<file path="config.mk">
export PLATFORM = ihp-sg13g2
export DESIGN_NAME = span_risk_scan
export DESIGN_NICKNAME = d
export VERILOG_FILES = /design/src/rtl/span_risk_scan.sv
export SDC_FILE = /design/constraint.sdc
export NUM_CORES = 2
export LEC_CHECK = 0
export ABC_AREA = 1
export BUFFER_PORTS_ARGS = -buffer_cell sg13g2_buf_1
export CORE_UTILIZATION = 49
export DETAILED_ROUTE_END_ITERATION = 6
export GPL_ROUTABILITY_DRIVEN = 0
export HOLD_SLACK_MARGIN = 0.03
export MAX_ROUTING_LAYER = Metal4
export PLACE_DENSITY = 0.77
export SLEW_MARGIN = 20
export SYNTH_ARGS = -nofsm -noshare
export SYNTH_HDL_FRONTEND = slang
export SYNTH_SLANG_ARGS = --single-unit
export TNS_END_PERCENT = 20
</file>
<file path="constraint.sdc">
create_clock -name clk -period 43.1 [get_ports clk]
set_input_delay 8.62 -clock clk [delete_from_list [all_inputs] [get_ports clk]]
set_output_delay 8.62 -clock clk [all_outputs]
set_load 0.01 [all_outputs]
</file>
<file path="src/rtl/span_risk_scan.sv">
// rtl/span_risk_scan.sv - register-mapped SPAN scan-risk engine (per-scenario MAC, worst-case loss)
//
// Ports:
//   clk, reset        single clock, asynchronous active-high reset
//   writeData, offset register write data and word address
//   write, read       strobes, both qualified by chipselect
//   readData          registered read data
//   busy, done        scan running / one-cycle completion pulse
//   scan_risk         max(0, worst scenario sum)
//   worst_scen        index of the worst scenario
module span_risk_scan #(
    parameter int DATA_W = 16,
    parameter int N_POS  = 4,
    parameter int N_SCEN = 16,
    parameter int ACC_W  = 40,
    parameter int ADDR_W = 8
) (
    input  logic                      clk,
    input  logic                      reset,
    input  logic [DATA_W-1:0]         writeData,
    input  logic [ADDR_W-1:0]         offset,
    input  logic                      write,
    input  logic                      read,
    input  logic                      chipselect,
    output logic [DATA_W-1:0]         readData,
    output logic                      busy,
    output logic                      done,
    output logic [ACC_W-1:0]          scan_risk,
    output logic [$clog2(N_SCEN)-1:0] worst_scen
);

    localparam int RA_N = N_POS * N_SCEN;
    localparam int PIW  = $clog2(N_POS);
    localparam int SW   = $clog2(N_SCEN);
    localparam int RIW  = $clog2(RA_N);
    localparam int PW   = 2 * DATA_W;

    localparam logic [ADDR_W-1:0] A_CTRL  = '1;
    localparam logic [ADDR_W-1:0] A_STAT  = A_CTRL - 1'b1;
    localparam logic [ADDR_W-1:0] A_RHI   = A_CTRL - 2'd2;
    localparam logic [ADDR_W-1:0] A_RMID  = A_CTRL - 2'd3;
    localparam logic [ADDR_W-1:0] A_RLO   = A_CTRL - 3'd4;
    localparam logic [ADDR_W-1:0] OFF_RA  = ADDR_W'(N_POS);
    localparam logic [ADDR_W-1:0] OFF_END = ADDR_W'(N_POS + RA_N);
    localparam logic [PIW-1:0]    P_LAST  = PIW'(N_POS - 1);
    localparam logic [SW-1:0]     S_LAST  = SW'(N_SCEN - 1);

    if (ACC_W < 2 * DATA_W + $clog2(N_POS)) begin : g_acc_too_narrow
        $error("span_risk_scan: ACC_W too small for the scenario sum");
    end
    if ((2 ** ADDR_W) - 4 <= N_POS * (N_SCEN + 1)) begin : g_addr_too_narrow
        $error("span_risk_scan: ADDR_W too small for the register map");
    end

    typedef enum logic [1:0] {S_IDLE, S_ACCUM, S_FINISH} state_t;

    state_t                     state_q, state_d;
    logic [PIW-1:0]             p_q, p_d;
    logic [SW-1:0]              s_q, s_d;
    logic signed [ACC_W-1:0]    acc_q, acc_d;
    logic signed [ACC_W-1:0]    best_q, best_d;
    logic [SW-1:0]              best_idx_q, best_idx_d;
    logic [ACC_W-1:0]           risk_q, risk_d;
    logic [SW-1:0]              worst_q, worst_d;
    logic                       done_q, done_d;
    logic                       sticky_q, sticky_d;
    logic [DATA_W-1:0]          rdata_q, rdata_d;
    logic signed [DATA_W-1:0]   qty_q [N_POS];
    logic signed [DATA_W-1:0]   ra_q  [RA_N];

    logic                       ctrl_wr;
    logic                       data_wr;
    logic                       busy_w;
    logic [RIW-1:0]             mac_idx;
    logic signed [PW-1:0]       prod;
    logic signed [ACC_W-1:0]    acc_next;

    assign busy_w  = (state_q != S_IDLE);
    assign ctrl_wr = chipselect && write && (offset == A_CTRL);
    assign data_wr = chipselect && write && !busy_w;

    always_comb begin
        state_d    = state_q;
        p_d        = p_q;
        s_d        = s_q;
        acc_d      = acc_q;
        best_d     = best_q;
        best_idx_d = best_idx_q;
        risk_d     = risk_q;
        worst_d    = worst_q;
        done_d     = 1'b0;
        sticky_d   = sticky_q;
        rdata_d    = rdata_q;

        mac_idx  = RIW'(p_q) * RIW'(N_SCEN) + RIW'(s_q);
        prod     = PW'(qty_q[p_q]) * PW'(ra_q[mac_idx]);
        // p==0 starts a fresh scenario sum; product sign-extends into the accumulator
        acc_next = ((p_q == '0) ? '0 : acc_q) + ACC_W'(prod);

        unique case (state_q)
            S_IDLE: begin
                if (ctrl_wr && writeData[0]) begin
                    state_d = S_ACCUM;
                    p_d     = '0;
                    s_d     = '0;
                end
            end
            S_ACCUM: begin
                acc_d = acc_next;
                if (p_q == P_LAST) begin
                    // strict compare keeps the lowest index on ties
                    if (s_q == '0 || acc_next > best_q) begin
                        best_d     = acc_next;
                        best_idx_d = s_q;
                    end
                    p_d = '0;
                    if (s_q == S_LAST) state_d = S_FINISH;
                    else               s_d = s_q + 1'b1;
                end else begin
                    p_d = p_q + 1'b1;
                end
            end
            S_FINISH: begin
                // first FINISH cycle publishes the result, second returns to idle
                if (!done_q) begin
                    risk_d   = best_q[ACC_W-1] ? '0 : best_q;
                    worst_d  = best_idx_q;
                    done_d   = 1'b1;
                    sticky_d = 1'b1;
                end else begin
                    state_d = S_IDLE;
                end
            end
            default: state_d = S_IDLE;
        endcase

        if (busy_w && ctrl_wr && writeData[1]) begin
            state_d  = S_IDLE;
            risk_d   = risk_q;
            worst_d  = worst_q;
            done_d   = 1'b0;
            sticky_d = sticky_q;
        end

        if (chipselect && read) begin
            rdata_d = '0;
            if (offset < OFF_RA) begin
                rdata_d = qty_q[PIW'(offset)];
            end else if (offset < OFF_END) begin
                rdata_d = ra_q[RIW'(offset - OFF_RA)];
            end else if (offset == A_STAT) begin
                rdata_d = DATA_W'({worst_q, busy_w, sticky_q});
                if (!done_d) sticky_d = 1'b0;
            end else if (offset == A_RLO) begin
                rdata_d = DATA_W'(risk_q[15:0]);
            end else if (offset == A_RMID) begin
                rdata_d = DATA_W'(risk_q[31:16]);
            end else if (offset == A_RHI) begin
                rdata_d = DATA_W'(risk_q[ACC_W-1:32]);
            end
        end
    end

    always_ff @(posedge clk or posedge reset) begin
        if (reset) begin
            state_q    <= S_IDLE;
            p_q        <= '0;
            s_q        <= '0;
            acc_q      <= '0;
            best_q     <= '0;
            best_idx_q <= '0;
            risk_q     <= '0;
            worst_q    <= '0;
            done_q     <= 1'b0;
            sticky_q   <= 1'b0;
            rdata_q    <= '0;
        end else begin
            state_q    <= state_d;
            p_q        <= p_d;
            s_q        <= s_d;
            acc_q      <= acc_d;
            best_q     <= best_d;
            best_idx_q <= best_idx_d;
            risk_q     <= risk_d;
            worst_q    <= worst_d;
            done_q     <= done_d;
            sticky_q   <= sticky_d;
            rdata_q    <= rdata_d;
        end
    end

    always_ff @(posedge clk or posedge reset) begin
        if (reset) begin
            for (int i = 0; i < N_POS; i++) qty_q[i] <= '0;
            for (int i = 0; i < RA_N; i++)  ra_q[i]  <= '0;
        end else if (data_wr) begin
            if (offset < OFF_RA)        qty_q[PIW'(offset)]           <= writeData;
            else if (offset < OFF_END)  ra_q[RIW'(offset - OFF_RA)]  <= writeData;
        end
    end

    assign readData   = rdata_q;
    assign busy       = busy_w;
    assign done       = done_q;
    assign scan_risk  = risk_q;
    assign worst_scen = worst_q;

endmodule

</file>
==> impl_metrics.toml <==
[worst_setup_path]
critical_path.top_delay_family = "simple AND/OR/NAND/NOR gates"
arrival_ns = 12.12
cp_slowest_cell = "nor3_1"
crit_chain = "buf_1, nor2_1, inv_1, nor2_1, inv_1, nor2_1, inv_1, nor3_1, nor3_1, nand2_1, nor2_1, nand2_1, buf_1, buf_1, buf_1, buf_1, nand2_1, o21ai_1"
cp_max_fo = 8
cp-start-kind = "input port"
critPathBufInv = 8
crit_top_cell = "buf_1"
cp-end-kind = "flop"
worstSetupPathType = "input port to flop"
cp_data_required_time_ns = 43.38
cp_slowest_stage_delay_ns = 0.77

[synthesis]
avgSynthCellArea_um2 = 14.18
synth_cell_types = 42
synth_top_cell_area_share = 0.4203
synth-main-ff-cell = "dfrbpq_1"
synthesis.nets = 10230
yosys_warnings = 1
synth_area_leaders = "dfrbpq_1, nand2_1, o21ai_1"
synth_seq_cells = 1241
postSynthCellCount = 10200
syn-cell-area_mm2 = 0.1447
yosys.area.top_type = "dfrbpq_1"
synth_seq_area_share = 0.4203

[clocking]
clk_pin_slew_worst_paths_ns = 0.02
cts_setup_buffers = 0
numCtsBuffers = 205
cts_resized = 0
cts_hold_buf = 0
ctsRootBufferMaster = "buf_16"
cts_tree = "done"
h-tree-depth = 5
clock_sinks = 1241
clockBufferDepth = 4
clk_latency_ns = 0.43

[grt]
grt_start_max_net_pins = 17
grt_usage = 0.1952
grt_pass1_wl_um = 566300
grt-ovfl-total = 0
first_global_vias = 74330
antenna_found_initial = 5

[floorplan]
top_level_ports = 91
taps = 0
core-area_mm2 = 0.2934
die_x_um = 578.4
dieArea_mm2 = 0.3345
initial_core_util = 0.4930
rows = 143
die_height_um = 578.4

[layout]
nFillCells = 16400
post-route-util = 0.5172
stdcell_count = 10770
drive_gt1_frac = 0.05451
final_common_cell = "nand2_1"
final_cell_mix = "nand2_1, buf_1, o21ai_1"
nNetsFinal = 10790
syn2layout_area_growth_pct = 4.902

[sta]
tightest_slew_ns = 1.012
drv_fanout = 1
min_period_ns = 11.83
tns_ns = 0
rsz0062_at_grt = "no"
setup_viol = 0
fmax_ghz = 0.08451
fin_worst_skew_ns = 0.02518
period_share = 0.2745
max_slew_margin = 0.5964
hold_violations = 0
drv_slew = 0

[power]
power_density_mw_per_mm2 = 20.05
p_int_mw = 2.429
clkPwrFrac = 0.355
swShare = 0.1988
p_seq_frac = 0.548
p_total_mw = 3.043
p_leak_nw = 9684
power.switching_mw = 0.6051
combPwrFrac = 0.097
max-vdd-ir-drop_mv = 1.503

[routing]
routed_wl_um = 382600
drc = 0
antenna_left = 0
viasPerCell = 7.484
drtIter0Drc = 8533
vias = 80640
wire_per_inst_um = 35.51
drt_first_pass_iters = 5

[place]
hpwlAfterDp_um = 300600
placed_cells_incl_taps = 10560
io_buffers = 89

[status]
status = "complete, but fails checks"
violations = "max-fanout violations"

[flow_run]
max-cap-violations = 0

[min_path]
worstHoldPathType = "flop to flop"
==> synth_stat cells, types with 17 or more instances <==
| master | number |
|---|---|
| nand2_1 | 2236 |
| o21ai_1 | 1268 |
| dfrbpq_1 | 1241 |
| a22oi_1 | 940 |
| buf_1 | 656 |
| nor2_1 | 569 |
| a21oi_1 | 566 |
| nand3_1 | 483 |
| inv_1 | 437 |
| xor2_1 | 305 |
| nand2_2 | 246 |
| xnor2_1 | 180 |
| a21o_1 | 131 |
| and2_1 | 122 |
| buf_8 | 113 |
| nor2b_1 | 110 |
| nand2b_1 | 94 |
| buf_2 | 72 |
| buf_16 | 70 |
| nor3_1 | 61 |
| buf_4 | 53 |
| nor2_2 | 49 |
| nand4_1 | 37 |
| inv_2 | 23 |
| and3_1 | 17 |
| nor2b_2 | 17 |
==> cells by family (layout without fill, tap and decap cells) <==
logic type,count (synthesis),count (layout),synth area share
and+or+nand+nor,4096,4096,0.2280
AOI/OAI and AO/OA,2934,2934,0.1999
buffers and inverters,1438,2004,0.1020
DFF,1241,1241,0.4203
xor gates and xnor gates,485,485,0.04867
muxes,8,8,0.001004
other,1,6,0.00005018
==> worst paths after layout <==
path / startpoint / to / slack, ns / cells past startpoint
setup / recovery: offset[2] / ra_q[465]$_DFFE_PP0P_ / 31.27 / 18
hold / removal: best_q[20]$_DFFE_PP0P_ / best_q[20]$_DFFE_PP0P_ / 0.29 / 2
setup reg to reg: s_q[0]$_DFFE_PP0P_ / best_q[22]$_DFFE_PP0P_ / 32.82 / 80
hold reg to reg: best_q[20]$_DFFE_PP0P_ / best_q[20]$_DFFE_PP0P_ / 0.29 / 2
max in group asynchronous: reset / ra_q[717]$_DFFE_PP0P_ / 32.21 / 11
min in group asynchronous: reset / ra_q[900]$_DFFE_PP0P_ / 8.53 / 2
==> layout make-up <==
type | count | area, um2 | share of cell area
timing repair buffer | 1321 | 9587 | 0.06317
multi-input combinational | 7523 | 69130 | 0.4555
clock inverter | 1 | 5.443 | 0.00003586
sequential | 1241 | 60800 | 0.4006
antenna | 5 | 27.22 | 0.0001793
inverter | 472 | 2698 | 0.01778
clock buffer | 210 | 9526 | 0.06276
tie | 1 | 7.258 | 0.00004782
==> per-stage QoR <==
stage	setup slack, ns	hold WS [ns]	instance area (um2)
6_report	31.27	0.2887	151800
5_1_grt	31.26	0.3002	151800
4_1_cts	31.57	0.2900	151700
3_5_place_dp	31.08	0.2826	142200
3_3_place_gp	31.12	0.2776	142200
2_1_floorplan	13.51	0.2662	144700
==> per-layer routing <==
metal,track usage,vias up,wire (um),part of all wire
Metal2,0.3408,38130,167900,0.44
Metal4,0.01641,0,47530,0.12
Metal3,0.2221,6020,167100,0.44
Metal1,-,36480,-,-
Metal5,-,-,0,0
==> worst min-delay path: stages (launching register included) <==
cell and delay (ns):
dfrbpq_1 0.18, nand2_2 0.04, nand2_2 0.04
==> state kept, by name, summed over array words and instances (netlist names) <==
| signal | cells |
|---|---|
| qty_q | 64 |
| best_idx_q | 4 |
| p_q | 2 |
| s_q | 4 |
| sticky_q | 1 |
| best_q | 40 |
| scan_risk | 39 |
| done | 1 |
| acc_q | 40 |
| worst_scen | 4 |
| readData | 16 |
| state_q | 2 |
| ra_q | 1024 |
==> power by group through the flow <==
stage / Sequential (mW) / Combinational, mW / Clock [mW]
3_3_place_gp: 1.68 / 0.277 / 0
3_5_place_dp: 1.68 / 0.285 / 0
2_1_floorplan: 1.77 / 0.230 / 0
5_1_grt: 1.67 / 0.319 / 1.11
4_1_cts: 1.67 / 0.287 / 1.06
6_report: 1.67 / 0.295 / 1.08
(Power assumes the default switching activity.)
